==> src/rtl/cache_wb_sa.sv <==
// rtl/cache_wb_sa.sv - write-back, write-allocate cache with 1- or 2-way set associativity.
// One CPU request at a time; misses evict through a single block-wide memory port.
module cache_wb_sa #(
   parameter int ADDR_W = 10,
   parameter int SETS   = 4,
   parameter int WAYS   = 2,
   parameter int WORDS  = 4
) (
   input  logic                  clk,
   input  logic                  rst_n,
   input  logic                  cpu_req,
   input  logic                  cpu_we,
   input  logic [ADDR_W-1:0]     cpu_addr,
   input  logic [31:0]           cpu_wdata,
   output logic [31:0]           cpu_rdata,
   output logic                  cpu_ready,
   output logic                  cpu_hit,
   output logic                  mem_req,
   output logic                  mem_we,
   output logic [ADDR_W-1:0]     mem_addr,
   output logic [32*WORDS-1:0]   mem_wdata,
   input  logic [32*WORDS-1:0]   mem_rdata,
   input  logic                  mem_ack
);

   localparam int BW     = 32 * WORDS;
   localparam int WOFF_W = $clog2(WORDS);
   localparam int IDX_W  = $clog2(SETS);
   localparam int OFF_W  = WOFF_W + 2;
   localparam int TAG_W  = ADDR_W - OFF_W - IDX_W;

   localparam logic [1:0] S_IDLE      = 2'd0;
   localparam logic [1:0] S_COMPARE   = 2'd1;
   localparam logic [1:0] S_WRITEBACK = 2'd2;
   localparam logic [1:0] S_ALLOCATE  = 2'd3;

   logic [1:0]          state_q, state_d;
   logic                req_we_q, req_we_d;
   logic [ADDR_W-1:2]   req_addr_q, req_addr_d;
   logic [31:0]         req_wdata_q, req_wdata_d;
   logic                miss_q, miss_d;
   logic                victim_q, victim_d;
   logic [31:0]         cpu_rdata_q, cpu_rdata_d;
   logic                cpu_ready_q, cpu_ready_d;
   logic                cpu_hit_q, cpu_hit_d;
   logic                mem_req_q, mem_req_d;
   logic                mem_we_q, mem_we_d;
   logic [ADDR_W-1:0]   mem_addr_q, mem_addr_d;
   logic [BW-1:0]       mem_wdata_q, mem_wdata_d;

   logic                valid_q [WAYS][SETS];
   logic                valid_d [WAYS][SETS];
   logic                dirty_q [WAYS][SETS];
   logic                dirty_d [WAYS][SETS];
   logic                lru_q   [SETS];
   logic                lru_d   [SETS];
   logic [TAG_W-1:0]    tag_q   [WAYS][SETS];
   logic [TAG_W-1:0]    tag_d   [WAYS][SETS];
   logic [BW-1:0]       data_q  [WAYS][SETS];
   logic [BW-1:0]       data_d  [WAYS][SETS];

   logic [IDX_W-1:0]    idx;
   logic [TAG_W-1:0]    req_tag;
   logic [WOFF_W-1:0]   woff;
   logic                hit;
   logic                hit_way;
   logic [31:0]         hit_word;
   logic                vict;
   logic                vic_valid;
   logic                vic_dirty;
   logic [TAG_W-1:0]    vic_tag;
   logic [BW-1:0]       vic_data;
   logic                unused_byte_off;

   assign unused_byte_off = &{1'b0, cpu_addr[1:0]};

   assign idx     = req_addr_q[OFF_W +: IDX_W];
   assign req_tag = req_addr_q[ADDR_W-1 -: TAG_W];
   assign woff    = req_addr_q[2 +: WOFF_W];

   always_comb begin
      state_d     = state_q;
      req_we_d    = req_we_q;
      req_addr_d  = req_addr_q;
      req_wdata_d = req_wdata_q;
      miss_d      = miss_q;
      victim_d    = victim_q;
      cpu_rdata_d = cpu_rdata_q;
      cpu_ready_d = 1'b0;
      cpu_hit_d   = 1'b0;
      mem_req_d   = mem_req_q;
      mem_we_d    = mem_we_q;
      mem_addr_d  = mem_addr_q;
      mem_wdata_d = mem_wdata_q;
      valid_d     = valid_q;
      dirty_d     = dirty_q;
      lru_d       = lru_q;
      tag_d       = tag_q;
      data_d      = data_q;

      hit     = 1'b0;
      hit_way = 1'b0;
      for (int w = 0; w < WAYS; w++) begin
         if (valid_q[w][idx] && tag_q[w][idx] == req_tag) begin
            hit     = 1'b1;
            hit_way = w[0];
         end
      end

      hit_word = 32'd0;
      for (int w = 0; w < WAYS; w++) begin
         for (int i = 0; i < WORDS; i++) begin
            if (w == int'(hit_way) && i == int'(woff)) begin
               hit_word = data_q[w][idx][BW-1-32*i -: 32];
            end
         end
      end

      // Descending scan leaves the lowest-index invalid way; LRU only when the set is full.
      vict = (WAYS == 2) ? lru_q[idx] : 1'b0;
      for (int w = WAYS - 1; w >= 0; w--) begin
         if (!valid_q[w][idx]) begin
            vict = w[0];
         end
      end

      vic_valid = 1'b0;
      vic_dirty = 1'b0;
      vic_tag   = '0;
      vic_data  = '0;
      for (int w = 0; w < WAYS; w++) begin
         if (w == int'(vict)) begin
            vic_valid = valid_q[w][idx];
            vic_dirty = dirty_q[w][idx];
            vic_tag   = tag_q[w][idx];
            vic_data  = data_q[w][idx];
         end
      end

      case (state_q)
         S_IDLE: begin
            if (cpu_req) begin
               req_we_d    = cpu_we;
               req_addr_d  = cpu_addr[ADDR_W-1:2];
               req_wdata_d = cpu_wdata;
               miss_d      = 1'b0;
               state_d     = S_COMPARE;
            end
         end
         S_COMPARE: begin
            if (hit) begin
               cpu_ready_d = 1'b1;
               cpu_hit_d   = ~miss_q;
               if (req_we_q) begin
                  for (int w = 0; w < WAYS; w++) begin
                     for (int i = 0; i < WORDS; i++) begin
                        if (w == int'(hit_way) && i == int'(woff)) begin
                           data_d[w][idx][BW-1-32*i -: 32] = req_wdata_q;
                           dirty_d[w][idx] = 1'b1;
                        end
                     end
                  end
               end else begin
                  cpu_rdata_d = hit_word;
               end
               if (WAYS == 2) begin
                  lru_d[idx] = ~hit_way;
               end
               state_d = S_IDLE;
            end else begin
               miss_d    = 1'b1;
               victim_d  = vict;
               mem_req_d = 1'b1;
               if (vic_valid && vic_dirty) begin
                  mem_we_d    = 1'b1;
                  mem_addr_d  = {vic_tag, idx, {OFF_W{1'b0}}};
                  mem_wdata_d = vic_data;
                  state_d     = S_WRITEBACK;
               end else begin
                  mem_we_d   = 1'b0;
                  mem_addr_d = {req_tag, idx, {OFF_W{1'b0}}};
                  state_d    = S_ALLOCATE;
               end
            end
         end
         S_WRITEBACK: begin
            if (mem_ack) begin
               for (int w = 0; w < WAYS; w++) begin
                  if (w == int'(victim_q)) begin
                     dirty_d[w][idx] = 1'b0;
                  end
               end
               mem_req_d = 1'b0;
               state_d   = S_ALLOCATE;
            end
         end
         default: begin
            // Coming from write-back, mem_req was dropped for one cycle; raise the fill now.
            if (!mem_req_q) begin
               mem_req_d  = 1'b1;
               mem_we_d   = 1'b0;
               mem_addr_d = {req_tag, idx, {OFF_W{1'b0}}};
            end else if (mem_ack) begin
               for (int w = 0; w < WAYS; w++) begin
                  if (w == int'(victim_q)) begin
                     data_d[w][idx]  = mem_rdata;
                     valid_d[w][idx] = 1'b1;
                     dirty_d[w][idx] = 1'b0;
                     tag_d[w][idx]   = req_tag;
                  end
               end
               mem_req_d = 1'b0;
               state_d   = S_COMPARE;
            end
         end
      endcase
   end

   always_ff @(posedge clk or negedge rst_n) begin
      if (!rst_n) begin
         state_q     <= S_IDLE;
         req_we_q    <= 1'b0;
         req_addr_q  <= '0;
         req_wdata_q <= '0;
         miss_q      <= 1'b0;
         victim_q    <= 1'b0;
         cpu_rdata_q <= '0;
         cpu_ready_q <= 1'b0;
         cpu_hit_q   <= 1'b0;
         mem_req_q   <= 1'b0;
         mem_we_q    <= 1'b0;
         mem_addr_q  <= '0;
         mem_wdata_q <= '0;
         for (int s = 0; s < SETS; s++) begin
            lru_q[s] <= 1'b0;
            for (int w = 0; w < WAYS; w++) begin
               valid_q[w][s] <= 1'b0;
               dirty_q[w][s] <= 1'b0;
            end
         end
      end else begin
         state_q     <= state_d;
         req_we_q    <= req_we_d;
         req_addr_q  <= req_addr_d;
         req_wdata_q <= req_wdata_d;
         miss_q      <= miss_d;
         victim_q    <= victim_d;
         cpu_rdata_q <= cpu_rdata_d;
         cpu_ready_q <= cpu_ready_d;
         cpu_hit_q   <= cpu_hit_d;
         mem_req_q   <= mem_req_d;
         mem_we_q    <= mem_we_d;
         mem_addr_q  <= mem_addr_d;
         mem_wdata_q <= mem_wdata_d;
         valid_q     <= valid_d;
         dirty_q     <= dirty_d;
         lru_q       <= lru_d;
      end
   end

   // Tag and data contents are only meaningful behind a valid bit, so they are not reset.
   always_ff @(posedge clk) begin
      tag_q  <= tag_d;
      data_q <= data_d;
   end

   assign cpu_rdata = cpu_rdata_q;
   assign cpu_ready = cpu_ready_q;
   assign cpu_hit   = cpu_hit_q;
   assign mem_req   = mem_req_q;
   assign mem_we    = mem_we_q;
   assign mem_addr  = mem_addr_q;
   assign mem_wdata = mem_wdata_q;

endmodule

==> config.mk <==
export PLATFORM = ihp-sg13g2
export DESIGN_NAME = cache_wb_sa
export DESIGN_NICKNAME = d
export VERILOG_FILES = /design/src/rtl/cache_wb_sa.sv
export SDC_FILE = /design/constraint.sdc
export NUM_CORES = 2
export LEC_CHECK = 0
export BUFFER_PORTS_ARGS = -buffer_cell sg13g2_buf_2
export CAP_MARGIN = 30
export CORE_MARGIN = 24
export CORE_UTILIZATION = 40
export DETAILED_ROUTE_END_ITERATION = 8
export GPL_ROUTABILITY_DRIVEN = 0
export PLACE_DENSITY = 0.54
export SYNTH_ARGS = -nofsm -noshare
export SYNTH_HDL_FRONTEND = slang
export SYNTH_SLANG_ARGS = --single-unit
==> constraint.sdc <==
create_clock -name clk -period 3.8 [get_ports clk]
set_input_delay 0.19 -clock clk [delete_from_list [all_inputs] [get_ports clk]]
set_output_delay 0.19 -clock clk [all_outputs]
set_load 0.05 [all_outputs]
==> ihp-sg13g2_excerpts/config.mk <==
# Some lines of ihp-sg13g2/config.mk
# A value set with ?= is a default, which the design's own settings replace.
export DONT_USE_CELLS += \
sg13g2_lgcp_1 \
sg13g2_sighold \
sg13g2_slgcp_1 \
sg13g2_dfrbp_2
export CORE_MARGIN ?= 17.5
export PLACE_DENSITY ?= 0.65
export MIN_ROUTING_LAYER    ?= Metal2
export MAX_ROUTING_LAYER    ?= Metal5
==> ihp-sg13g2_excerpts/tech.lef <==
# Some lines of ihp-sg13g2/lef/sg13g2_tech.lef
LAYER Metal1
  TYPE ROUTING ;
  DIRECTION HORIZONTAL ;
  PITCH 0.42 ;
  WIDTH 0.16 ;
END Metal1
LAYER Metal2
  TYPE ROUTING ;
  DIRECTION VERTICAL ;
  PITCH 0.48 ;
  WIDTH 0.20 ;
END Metal2
LAYER Metal3
  TYPE ROUTING ;
  DIRECTION HORIZONTAL ;
  PITCH 0.42 ;
  WIDTH 0.20 ;
END Metal3
LAYER Metal4
  TYPE ROUTING ;
  DIRECTION VERTICAL ;
  PITCH 0.48 ;
  WIDTH 0.20 ;
END Metal4
LAYER Metal5
  TYPE ROUTING ;
  DIRECTION HORIZONTAL ;
  PITCH 0.42 ;
  WIDTH 0.20 ;
END Metal5
# Some lines of ihp-sg13g2/lef/sg13g2_stdcell.lef
SITE CoreSite
  CLASS CORE ;
  SIZE 0.48 BY 3.78 ;
END CoreSite
==> ihp-sg13g2_excerpts/setRC.tcl <==
# Some lines of ihp-sg13g2/setRC.tcl
# kohm/um and pF/um, for estimates until the routed wires are extracted.
set_layer_rc -layer Metal2 -resistance 2.53519E-03 -capacitance 1.69121E-04
set_layer_rc -layer Metal3 -resistance 1.54329E-03 -capacitance 1.82832E-04
set_layer_rc -layer Metal4 -resistance 6.31424E-04 -capacitance 1.66454E-04
set_layer_rc -layer Metal5 -resistance 6.84051E-04 -capacitance 8.57431E-05
set_wire_rc -signal -resistance 2.07259E-03 -capacitance 1.73072E-04
set_wire_rc -clock -resistance 2.48603E-03 -capacitance 1.44812E-04
==> ihp-sg13g2_excerpts/cells.lib <==
/* An excerpt, not the whole library; the values are those that the flow read. Cells: for some kinds
   of gate, the type with the most instances after synthesis. It also covers part of the worst setup
   path after layout. Some of that path's arcs have their delay table, with only the index points
   near the path's slews and loads. Of an arc's conditions, only those that set its delay on the
   path are kept. Everything else is left out. */
/* ihp-sg13g2/lib/sg13g2_stdcell_typ_1p20V_25C.lib */
library (sg13g2_stdcell_typ_1p20V_25C) {
  delay_model : table_lookup;
  capacitive_load_unit (1,pf);
  leakage_power_unit : "1pW";
  time_unit : "1ns";
  voltage_unit : "1V";
  nom_temperature : 25;
  nom_voltage : 1.2;
  operating_conditions (sg13g2_stdcell_typ_1p20V_25C) {
    process : 1;
    temperature : 25;
    voltage : 1.2;
  }
  lu_table_template (TIMING_DELAY_7x7ds1) {
    variable_1 : input_net_transition;
    variable_2 : total_output_net_capacitance;
  }
  cell (sg13g2_a21oi_1) {
    area : 9.072;
    pin (Y) {
      direction : "output";
      function : "!((A1*A2)+B1)";
      max_capacitance : 0.3;
      timing () {
        related_pin : "B1";
        timing_sense : negative_unate;
        timing_type : combinational;
        when : "(A1 * !A2)";
        cell_rise (TIMING_DELAY_7x7ds1) {
          index_1 ("0.0186, 0.0966");
          index_2 ("0.001, 0.0234");
          values ( \
            "0.0442518, 0.177882", \
            "0.0714742, 0.213119" \
          );
        }
      }
    }
    pin (A1) {
      direction : "input";
      capacitance : 0.00301392;
      rise_capacitance : 0.00298592;
      fall_capacitance : 0.00304192;
    }
    pin (A2) {
      direction : "input";
      capacitance : 0.00304949;
      rise_capacitance : 0.00309582;
      fall_capacitance : 0.00300316;
    }
    pin (B1) {
      direction : "input";
      capacitance : 0.00287829;
      rise_capacitance : 0.0029488;
      fall_capacitance : 0.00280779;
    }
  }
  cell (sg13g2_buf_1) {
    area : 7.2576;
    pin (X) {
      direction : "output";
      function : "A";
      max_capacitance : 0.3;
      timing () {
        related_pin : "A";
        timing_sense : positive_unate;
        timing_type : combinational;
        cell_rise (TIMING_DELAY_7x7ds1) {
          index_1 ("0.0966, 0.174, 0.3294, 0.6408");
          index_2 ("0.0234, 0.039, 0.0648, 0.108");
          values ( \
            "0.149228, 0.192875, 0.26469, 0.385024", \
            "0.170779, 0.214343, 0.286279, 0.406452", \
            "0.202704, 0.246186, 0.317797, 0.437829", \
            "0.249008, 0.292117, 0.363637, 0.483223" \
          );
        }
      }
    }
    pin (A) {
      direction : "input";
      capacitance : 0.00226339;
      rise_capacitance : 0.00229273;
      fall_capacitance : 0.00223405;
    }
  }
  cell (sg13g2_dfrbpq_1) {
    area : 48.9888;
    cell_leakage_power : 510.516;
    pin (Q) {
      direction : "output";
      function : "IQ";
      max_capacitance : 0.3;
      timing () {
        related_pin : "CLK";
        timing_sense : non_unate;
        timing_type : rising_edge;
        cell_rise (TIMING_DELAY_7x7ds1) {
          index_1 ("0.0186, 0.0966");
          index_2 ("0.0234, 0.039, 0.0648");
          values ( \
            "0.221556, 0.264872, 0.336742", \
            "0.259702, 0.303134, 0.374646" \
          );
        }
      }
    }
    pin (CLK) {
      direction : "input";
      capacitance : 0.00276968;
      rise_capacitance : 0.00296935;
      fall_capacitance : 0.00253673;
    }
    pin (D) {
      direction : "input";
      capacitance : 0.00141962;
      rise_capacitance : 0.00140953;
      fall_capacitance : 0.00142972;
    }
    pin (RESET_B) {
      direction : "input";
      capacitance : 0.00508666;
      rise_capacitance : 0.00509659;
      fall_capacitance : 0.00507838;
    }
    ff (IQ,IQN) {
      clear : "RESET_B'";
      clocked_on : "CLK";
      next_state : "D";
    }
  }
  cell (sg13g2_mux2_1) {
    area : 18.144;
    cell_leakage_power : 246.339;
    pin (X) {
      direction : "output";
      function : "(!S*A0)+(S*A1)";
      max_capacitance : 0.3;
    }
    pin (A0) {
      direction : "input";
      capacitance : 0.00278055;
      rise_capacitance : 0.00282301;
      fall_capacitance : 0.00273808;
    }
    pin (A1) {
      direction : "input";
      capacitance : 0.00288461;
      rise_capacitance : 0.0029269;
      fall_capacitance : 0.00284232;
    }
    pin (S) {
      direction : "input";
      capacitance : 0.00505031;
      rise_capacitance : 0.00509659;
      fall_capacitance : 0.00500403;
    }
  }
  cell (sg13g2_mux4_1) {
    area : 38.1024;
    pin (X) {
      direction : "output";
      function : "(A0*(!S0*!S1))+(A1*(S0*!S1))+(A2*(!S0*S1))+(A3*(S0*S1))";
      max_capacitance : 0.3;
      timing () {
        related_pin : "S0";
        timing_sense : negative_unate;
        timing_type : combinational;
        when : "(A2 * !A3 * S1)";
        cell_fall (TIMING_DELAY_7x7ds1) {
          index_1 ("0.0966, 0.174, 0.3294");
          index_2 ("0.001, 0.0234, 0.039");
          values ( \
            "0.234428, 0.315231, 0.355565", \
            "0.259685, 0.3404, 0.380296", \
            "0.296848, 0.377372, 0.417106" \
          );
        }
      }
    }
    pin (A0) {
      direction : "input";
      capacitance : 0.0027824;
      rise_capacitance : 0.00282588;
      fall_capacitance : 0.00273892;
    }
    pin (A1) {
      direction : "input";
      capacitance : 0.00275974;
      rise_capacitance : 0.00280055;
      fall_capacitance : 0.00271894;
    }
    pin (A2) {
      direction : "input";
      capacitance : 0.00278105;
      rise_capacitance : 0.0028228;
      fall_capacitance : 0.0027393;
    }
    pin (A3) {
      direction : "input";
      capacitance : 0.00284281;
      rise_capacitance : 0.00288339;
      fall_capacitance : 0.00280222;
    }
    pin (S0) {
      direction : "input";
      capacitance : 0.00824878;
      rise_capacitance : 0.00983066;
      fall_capacitance : 0.0066669;
    }
    pin (S1) {
      direction : "input";
      capacitance : 0.00501805;
      rise_capacitance : 0.0050733;
      fall_capacitance : 0.0049628;
    }
  }
  cell (sg13g2_nand2_1) {
    area : 7.2576;
    cell_leakage_power : 81.2456;
    pin (Y) {
      direction : "output";
      function : "!(A*B)";
      max_capacitance : 0.3;
    }
    pin (A) {
      direction : "input";
      capacitance : 0.00288593;
      rise_capacitance : 0.00292764;
      fall_capacitance : 0.00284422;
    }
    pin (B) {
      direction : "input";
      capacitance : 0.00297812;
      rise_capacitance : 0.00309603;
      fall_capacitance : 0.0028602;
    }
  }
  cell (sg13g2_nor2_1) {
    area : 7.2576;
    cell_leakage_power : 82.9235;
    pin (Y) {
      direction : "output";
      function : "!(A+B)";
      max_capacitance : 0.3;
      timing () {
        related_pin : "B";
        timing_sense : negative_unate;
        timing_type : combinational;
        cell_fall (TIMING_DELAY_7x7ds1) {
          index_1 ("0.0966, 0.174, 0.3294");
          index_2 ("0.001, 0.0234, 0.039");
          values ( \
            "0.0431965, 0.119781, 0.157191", \
            "0.0545436, 0.154157, 0.198188", \
            "0.0688692, 0.205559, 0.262306" \
          );
        }
      }
    }
    pin (A) {
      direction : "input";
      capacitance : 0.00304068;
      rise_capacitance : 0.00301218;
      fall_capacitance : 0.00306918;
    }
    pin (B) {
      direction : "input";
      capacitance : 0.00291906;
      rise_capacitance : 0.00299277;
      fall_capacitance : 0.00284534;
    }
  }
  cell (sg13g2_o21ai_1) {
    area : 9.072;
    cell_leakage_power : 126.64;
    pin (Y) {
      direction : "output";
      function : "!((A1+A2)*B1)";
      max_capacitance : 0.3;
    }
    pin (A1) {
      direction : "input";
      capacitance : 0.00337155;
      rise_capacitance : 0.00346418;
      fall_capacitance : 0.00327892;
    }
    pin (A2) {
      direction : "input";
      capacitance : 0.0033406;
      rise_capacitance : 0.00352754;
      fall_capacitance : 0.00315366;
    }
    pin (B1) {
      direction : "input";
      capacitance : 0.00320963;
      rise_capacitance : 0.00329962;
      fall_capacitance : 0.00311964;
    }
  }
  cell (sg13g2_xnor2_1) {
    area : 14.5152;
    pin (Y) {
      direction : "output";
      function : "!(A^B)";
      max_capacitance : 0.3;
      timing () {
        related_pin : "B";
        timing_sense : non_unate;
        timing_type : combinational;
        cell_rise (TIMING_DELAY_7x7ds1) {
          index_1 ("0.0186, 0.0966");
          index_2 ("0.001, 0.0234, 0.039");
          values ( \
            "0.04714, 0.18021, 0.270233", \
            "0.0754391, 0.216223, 0.306536" \
          );
        }
      }
    }
    pin (A) {
      direction : "input";
      capacitance : 0.00562179;
      rise_capacitance : 0.00565498;
      fall_capacitance : 0.0055886;
    }
    pin (B) {
      direction : "input";
      capacitance : 0.00508831;
      rise_capacitance : 0.00510961;
      fall_capacitance : 0.00506701;
    }
  }
}
* Yosys cells after proc, flatten, opt, wreduce, memory -nomap -nowiden *
Index checks and enable logic that the tools add are counted.

storage, ports and cells
  bits in registers = 1295
  latch bits = 0
  memory bits (writable) = 0
  ROM bits = 0
  input bits = 175
  output and inout port bits = 174
  word-level logic and storage cells = 288
  memories = 0

operators by class
  $add $sub $neg = 0
  multiply operators = 0
  divide/modulo/power cells = 0
  order comparisons = 2
  equal/unequal tests = 15
  shift-type cells = 0
  multiplexer cells = 163
  bitwise gates (word level) = 23
  reduce and logical (&&, ||, !) cells = 36

operators with widths
  operator                                     number
  512-bit 2-to-1 mux                           28
  512-bit bitwise mux                          10
  1024-bit 2-to-1 mux                          4
  1024-bit case mux with 2 select lines        1
  128-bit demux with 2-bit select              5
  128-bit 2-to-1 mux                           7
  128-bit binary-select mux with 2-bit select  2
  32-bit 2-to-1 mux                            9
  4-bit 2-to-1 mux                             34
  96-bit 2-to-1 mux                            1
  64-bit 2-to-1 mux                            1
  4-bit OR                                     10
  16-bit bitwise mux                           2
  8-bit 2-to-1 mux                             4
  1-bit 2-to-1 mux                             31
  10-bit 2-to-1 mux                            3
  8-bit case mux with 3 select lines           1
  10-bit case mux with 2 select lines          1
  4-bit binary-select mux with 2-bit select    2
  4-bit AND reduction                          4
  3-bit AND reduction                          5
  1-bit logical AND                            12
  6-bit AND reduction                          2
  1-bit binary-select mux with 2-bit select    5
  28 further kinds                             55

* Longest topological paths before layout *
  word-level depth = 28
  mapped depth = 15
  depth with buffers taken out = 7

* Worst setup path after synthesis *
OpenSTA, ideal clock, no wires.

  kind = reg2reg
  start = register req_addr_q[4] (netlist bit)
  end = register data_q[514] (netlist bit)
  library setup time = 0.118 ns
  data arrival time = 1.580 ns
  data required time = 3.682 ns
  path slack = 2.103 ns
  cell stages (with the launch flop) = 14
  buffers on the path = 6
  clock period less this slack = 1.697 ns
  path through = dfrbpq_1 buf_16 mux4_1 xnor2_1 and3_2 buf_8 a22oi_1 buf_4 o21ai_1 buf_4 nand2_2 buf_8 buf_16 mux2_1

on the way
  longest elaborated chain between the ends = 28
  elaborated cells between the ends (all ways) = 61
  classes of those cells = order compare (2); eq/ne (3); mux (46); bitwise (2); reduce/logical (8)

RTL lines
  what                                                        RTL line       text
  from (decl)                                                 39             logic [ADDR_W-1:2] req_addr_q, req_addr_d;
  from (signal assigned)                                      244            req_addr_q <= req_addr_d;
  2-bit inverter with 3-bit output (implied by the code) (*)  104, 158, 206
  4-bit binary-select mux with 2-bit select                   104            if (valid_q[w][idx] && tag_q[w][idx] == req_tag) begin
  4-bit 2-to-1 mux (implied by the code) (2 in a row)         104
  4-bit == test                                               104
  1-bit logical AND                                           104
  1-bit 2-to-1 mux                                            104
  1-bit inverter                                              157            if (w == int'(hit_way) && i == int'(woff)) begin
  1-bit logical AND                                           157
  (+11 left out)                                              n/a
  512-bit 2-to-1 mux                                          154            if (req_we_q) begin
  512-bit 2-to-1 mux                                          151            if (hit) begin
  512-bit 2-to-1 mux                                          140            case (state_q)
  512-bit bitwise mux                                         158            data_d[w][idx][BW-1-32*i -: 32] = req_wdata_q;
  512-bit 2-to-1 mux                                          157
  1024-bit 2-to-1 mux                                         154
  1024-bit 2-to-1 mux                                         151
  1024-bit case mux with 2 select lines                       140
  to (signal assigned)                                        264            data_q <= data_d;
  to (decl)                                                   59             logic [BW-1:0] data_q [WAYS][SETS];

Mark *: on every way between the ends. The rest lies on a longest branch, timed or not. The select of a mux whose other input is x is not followed.
A chain may end at the register's enable or synchronous reset.

* Worst setup path in the final report *
  start = register req_addr_q[4] (netlist bit)
  end = register data_q[274] (netlist bit)

on the way
  longest elaborated chain between the ends = 27
  elaborated cells between the ends (all ways) = 60
  classes of those cells = order compare (2); eq/ne (3); mux (46); bitwise (1); reduce/logical (8)

RTL lines
  what                                                        RTL line
  2-bit inverter with 3-bit output (implied by the code) (*)  104, 158, 206
  4-bit binary-select mux with 2-bit select                   104
  4-bit 2-to-1 mux (implied by the code) (2 in a row)         104
  4-bit == test                                               104
  1-bit logical AND                                           104
  1-bit 2-to-1 mux                                            104
  1-bit logical AND                                           157
  512-bit 2-to-1 mux                                          157
  (+10 left out)                                              n/a
  512-bit 2-to-1 mux                                          154
  512-bit 2-to-1 mux                                          151
  512-bit 2-to-1 mux                                          140
  512-bit bitwise mux                                         158
  512-bit 2-to-1 mux                                          157
  1024-bit 2-to-1 mux                                         154
  1024-bit 2-to-1 mux                                         151
  1024-bit case mux with 2 select lines                       140

Marked as above.

* The excerpt's cells in the synthesized netlist *
cells by type
  cell type         number  total area (um2)
  dfrbpq_1          1291    63244.5
  mux2_1            887     16093.7
  nor2_1            675     4898.9
  nand2_1           605     4390.8
  o21ai_1           556     5044.0
  a21oi_1           555     5035.0
  buf_1             480     3483.6
  mux4_1            301     11468.8
  xnor2_1           4       58.1
  other types (28)  1340    17677.0
  all cells         6694    131394.5

* Cell delays on the worst setup path of the routed design *
Extracted parasitics: loads include the wires, and delays are computed at the effective capacitance, not at the whole load.

start of the path
  kind = reg2reg
  clock arrival at the launching flip-flop = 0.4415 ns

arcs
  cell type  pins    edge in and out  input wire delay (ns)  input slew (ns)  fanout  load capacitance (pF)  arc delay (ns)
  dfrbpq_1   CLK->Q  rise->rise       0.0000                 0.0228           7       0.0542                 0.3083
  buf_1      A->X    rise->rise       0.0020                 0.2242           7       0.0594                 0.2807
  mux4_1     S0->X   rise->fall       0.0005                 0.2464           1       0.0070                 0.2985
  xnor2_1    B->Y    fall->rise       0.0001                 0.0522           2       0.0091                 0.1085
  and3_2     C->X    rise->rise       0.0001                 0.1085           6       0.0518                 0.2541
  buf_1      A->X    rise->rise       0.0030                 0.1244           6       0.0606                 0.2602
  buf_1      A->X    rise->rise       0.0007                 0.2508           7       0.0438                 0.2429
  nand3_1    B->Y    rise->fall       0.0004                 0.1842           4       0.0163                 0.2072
  a21oi_1    A2->Y   fall->rise       0.0001                 0.2000           8       0.1011                 0.7067
  buf_4      A->X    rise->rise       0.0011                 0.8420           7       0.0488                 0.3308
  buf_2      A->X    rise->rise       0.0018                 0.0897           8       0.0595                 0.1781
  nor2_1     B->Y    rise->fall       0.0025                 0.1278           1       0.0035                 0.0574
  a21oi_1    B1->Y   fall->rise       0.0000                 0.0379           1       0.0053                 0.0771

at the end point
  data arrival time = 3.7648 ns
  data required time = 4.1167 ns
  path slack = 0.3520 ns

==> results.txt <==
result of the run -> finished with violations
failing checks -> max-fanout violations
First DRT Iteration DRCs -> 4041
Synth Area per Inst -> 19.6 µm²
post-cts repair resize count -> 0
num rows -> 150
Critical path destination -> data_q[274]
Port Buf Inserts -> 342
critical path endpoint category -> flop
post-route clock skew -> 15.1 ps
detailed-route wire length per cell -> 46.8 µm
required time worst endpoint -> 4120 ps
Die Y-Extent -> 621 µm
Top FF cell, synth -> sg13g2_dfrbpq_1
total number of H-tree levels -> 5
residual overflow from global routing -> 0
most instantiated cells after synthesis -> 1291 x sg13g2_dfrbpq_1, 887 x sg13g2_mux2_1, 675 x sg13g2_nor2_1
path depth of the worst reg2reg path -> 12
count of boundary I/O pins -> 349
Synth Register Bits -> 1291
total standard cell area after synthesis -> 131000 µm²
effective utilization at floorplan -> 0.404
Critical path origin -> req_addr_q[4]
CTS Buffer Depth -> 4
dpl hpwl -> 311000 µm
cell types with the largest area share after synthesis -> sg13g2_dfrbpq_1 48%, sg13g2_mux2_1 12%, sg13g2_mux4_1 8.7%
leakage power of the design -> 11.8 µW
clock-pin slew on the worst setup and hold paths -> 20 ps
die area -> 386000 µm²
delay of the slowest cell on the worst path -> 710 ps
CP cell instances -> buf_1 > mux4_1 > xnor2_1 > and3_2 > buf_1 > buf_1 > nand3_1 > a21oi_1 > buf_4 > buf_2 > nor2_1 > a21oi_1
detailed-route wire length -> 398000 µm
max capacitance violation total -> 0
core region area -> 325000 µm²
pins over their fanout limit -> 1
share of the cycle needed by the critical path after routing -> 0.907
Crit path top cell by count -> sg13g2_buf_1
global-route wire length before repair -> 543000 µm
Rel. slew slack -> 0.664
worst endpoint data arrival time -> 3760 ps
Highest Clock Rate -> 290 MHz
Layout Nets -> 8682
post-layout min period -> 3450 ps
count of unresolved DRC violations after routing -> 0
ratio of routed vias to standard cells -> 6.86
Critical Path Slowest Stage Cell -> sg13g2_a21oi_1
width of the die -> 621 µm
max-slew violation total from the final report -> 0
setup slack on the worst flop-to-flop path -> 350 ps
sinks on the clock net -> 1291
Inserted Diodes -> 0
TritonCTS clock tree -> built
routed length on Metal4 -> 20100 µm
worst-margin pin slew -> 842 ps
number of distinct library cell variants in the gate-level netlist after synthesis -> 37
area share of the leading cell type in the synthesized netlist -> 0.481
GR Util All Layers -> 0.128
area leader, netlist -> sg13g2_dfrbpq_1
total number of vias -> 58300
number of antenna-violating nets in the routed design -> 0
post-cts hold buffer count -> 170
largest net degree at the start of global routing -> 17
power density relative to cell area -> 459 nW/µm²
RSZ-0062 raised after global routing -> no
number of hold-slack violations in the final timing report -> 0
endpoint of the worst register-to-register path -> data_q[274]
launching element type of the critical path -> flop
Root Buffer -> sg13g2_buf_16
utilization after layout -> 0.463
number of antenna violations at the first check in global routing -> 4
largest voltage drop on the vdd net -> 13.3 mV
Routed Metal2 length -> 185000 µm
Crit Reg-Reg Startpoint -> req_addr_q[4]
later-pin clock latency in the skew report -> 450 ps
type of the most critical hold path -> flop to flop
TritonCTS Buffers -> 211
number of buffers inserted by post-CTS setup repair -> 0
Total Neg Setup Slack -> 0 ps
number of warning messages in the yosys log -> 1
critical path class -> flop to flop
tapcell count -> 0
fraction of final layout cells with drive strength greater than 1 -> 0.0913
Detail Route Metal3 WL -> 191000 µm
library cell with the highest instance count after synthesis -> sg13g2_dfrbpq_1
setup violators final -> 0
sequential share of the synthesized area -> 0.481
Pre-antenna DRT Iters -> 5
Syn Inst Count -> 6694
area growth from synthesis to layout -> 14.5%
vias in the first global route -> 58800
Critical Path Fanout Max -> 8
cell usage in the layout (no fill, tap or decap), drive strengths merged, types with 18 or more instances in the layout:
cell type,n
a21oi,571
a221oi,18
a22oi,546
and2,21
buf,1523
dfrbpq,1291
dlygate4sd3,170
inv,31
mux2,887
mux4,301
nand2,625
nand2b,48
nand3,121
nor2,681
o21ai,556
tiehi,1056
sequential cells by signal (all words and copies together) (netlist names), 2 cells and up:
| signal | flops |
|---|---|
| data_q | 1024 |
| mem_wdata | 128 |
| cpu_rdata | 32 |
| req_wdata_q | 32 |
| tag_q | 32 |
| dirty_q | 8 |
| req_addr_q | 8 |
| valid_q | 8 |
| mem_addr | 6 |
| lru_q | 4 |
| state_q | 2 |
area by class of cell:
type	instances	area [µm²]
multi-input combinational	4433	56100
fill	18800	175000
inverter	31	171
clock buffer	214	9710
sequential	1291	63200
tie	1060	7690
timing repair buffer	1479	13500
worst min-delay path by stage:
stage / from / endpoint / slack, ps / depth (start not counted)
after floorplan: miss_q / cpu_hit / 230 / 1
after global placement: miss_q / cpu_hit / 250 / 1
after detailed placement: miss_q / cpu_hit / 250 / 1
after CTS: cpu_addr[3] / req_addr_q[3] / 120 / 4
after global routing: cpu_addr[3] / req_addr_q[3] / 140 / 4
final: miss_q / cpu_hit / 260 / 1
layer usage:
| metal | up-vias | share of wire | track usage |
|---|---|---|---|
| Metal1 | 27800 | - | - |
| Metal2 | 28200 | 0.46 | 0.285 |
| Metal3 | 2241 | 0.48 | 0.224 |
| Metal4 | 99 | 0.051 | 0.00701 |
| Metal5 | - | 0.0052 | 0.00197 |
critical path: cells and delay by family, from the launching register on:
family                    cells  cell delay [ps]
buffers and inverters         5             1290
AOI/OAI and AO/OA             2              790
and+or+nand+nor               3              520
DFF                           1              310
muxes                         1              300
xor gates and xnor gates      1              110
logic make-up after synthesis:
kind of cell | count (synthesis) | share of synthesized area
AOI/OAI and AO/OA | 1695 | 0.126
xor gates and xnor gates | 8 | 0.000884
buffers and inverters | 968 | 0.0920
DFF | 1291 | 0.481
muxes | 1188 | 0.210
other | 2 | 0.000110
and+or+nand+nor | 1542 | 0.0899
power by group:
| group | total (µW) | internal [µW] | switching [µW] |
|---|---|---|---|
| registers | 29300 | 27000 | 2300 |
| clock network | 12700 | 8200 | 4480 |
| logic | 27100 | 11300 | 15800 |
stage by stage:
stage	setup slack [ps]	std cells	hold slack (ps)	area (µm²)	total power (µW)
after floorplan	2100	7752	232	139000	47500
after global placement	287	8124	246	138000	55900
after detailed placement	268	8124	250	138000	56200
after CTS	247	8508	117	150000	68900
after global routing	51.1	8508	139	150000	71900
final	352	8508	256	150000	69100
Note: power is estimated with default switching activity, not from simulation.
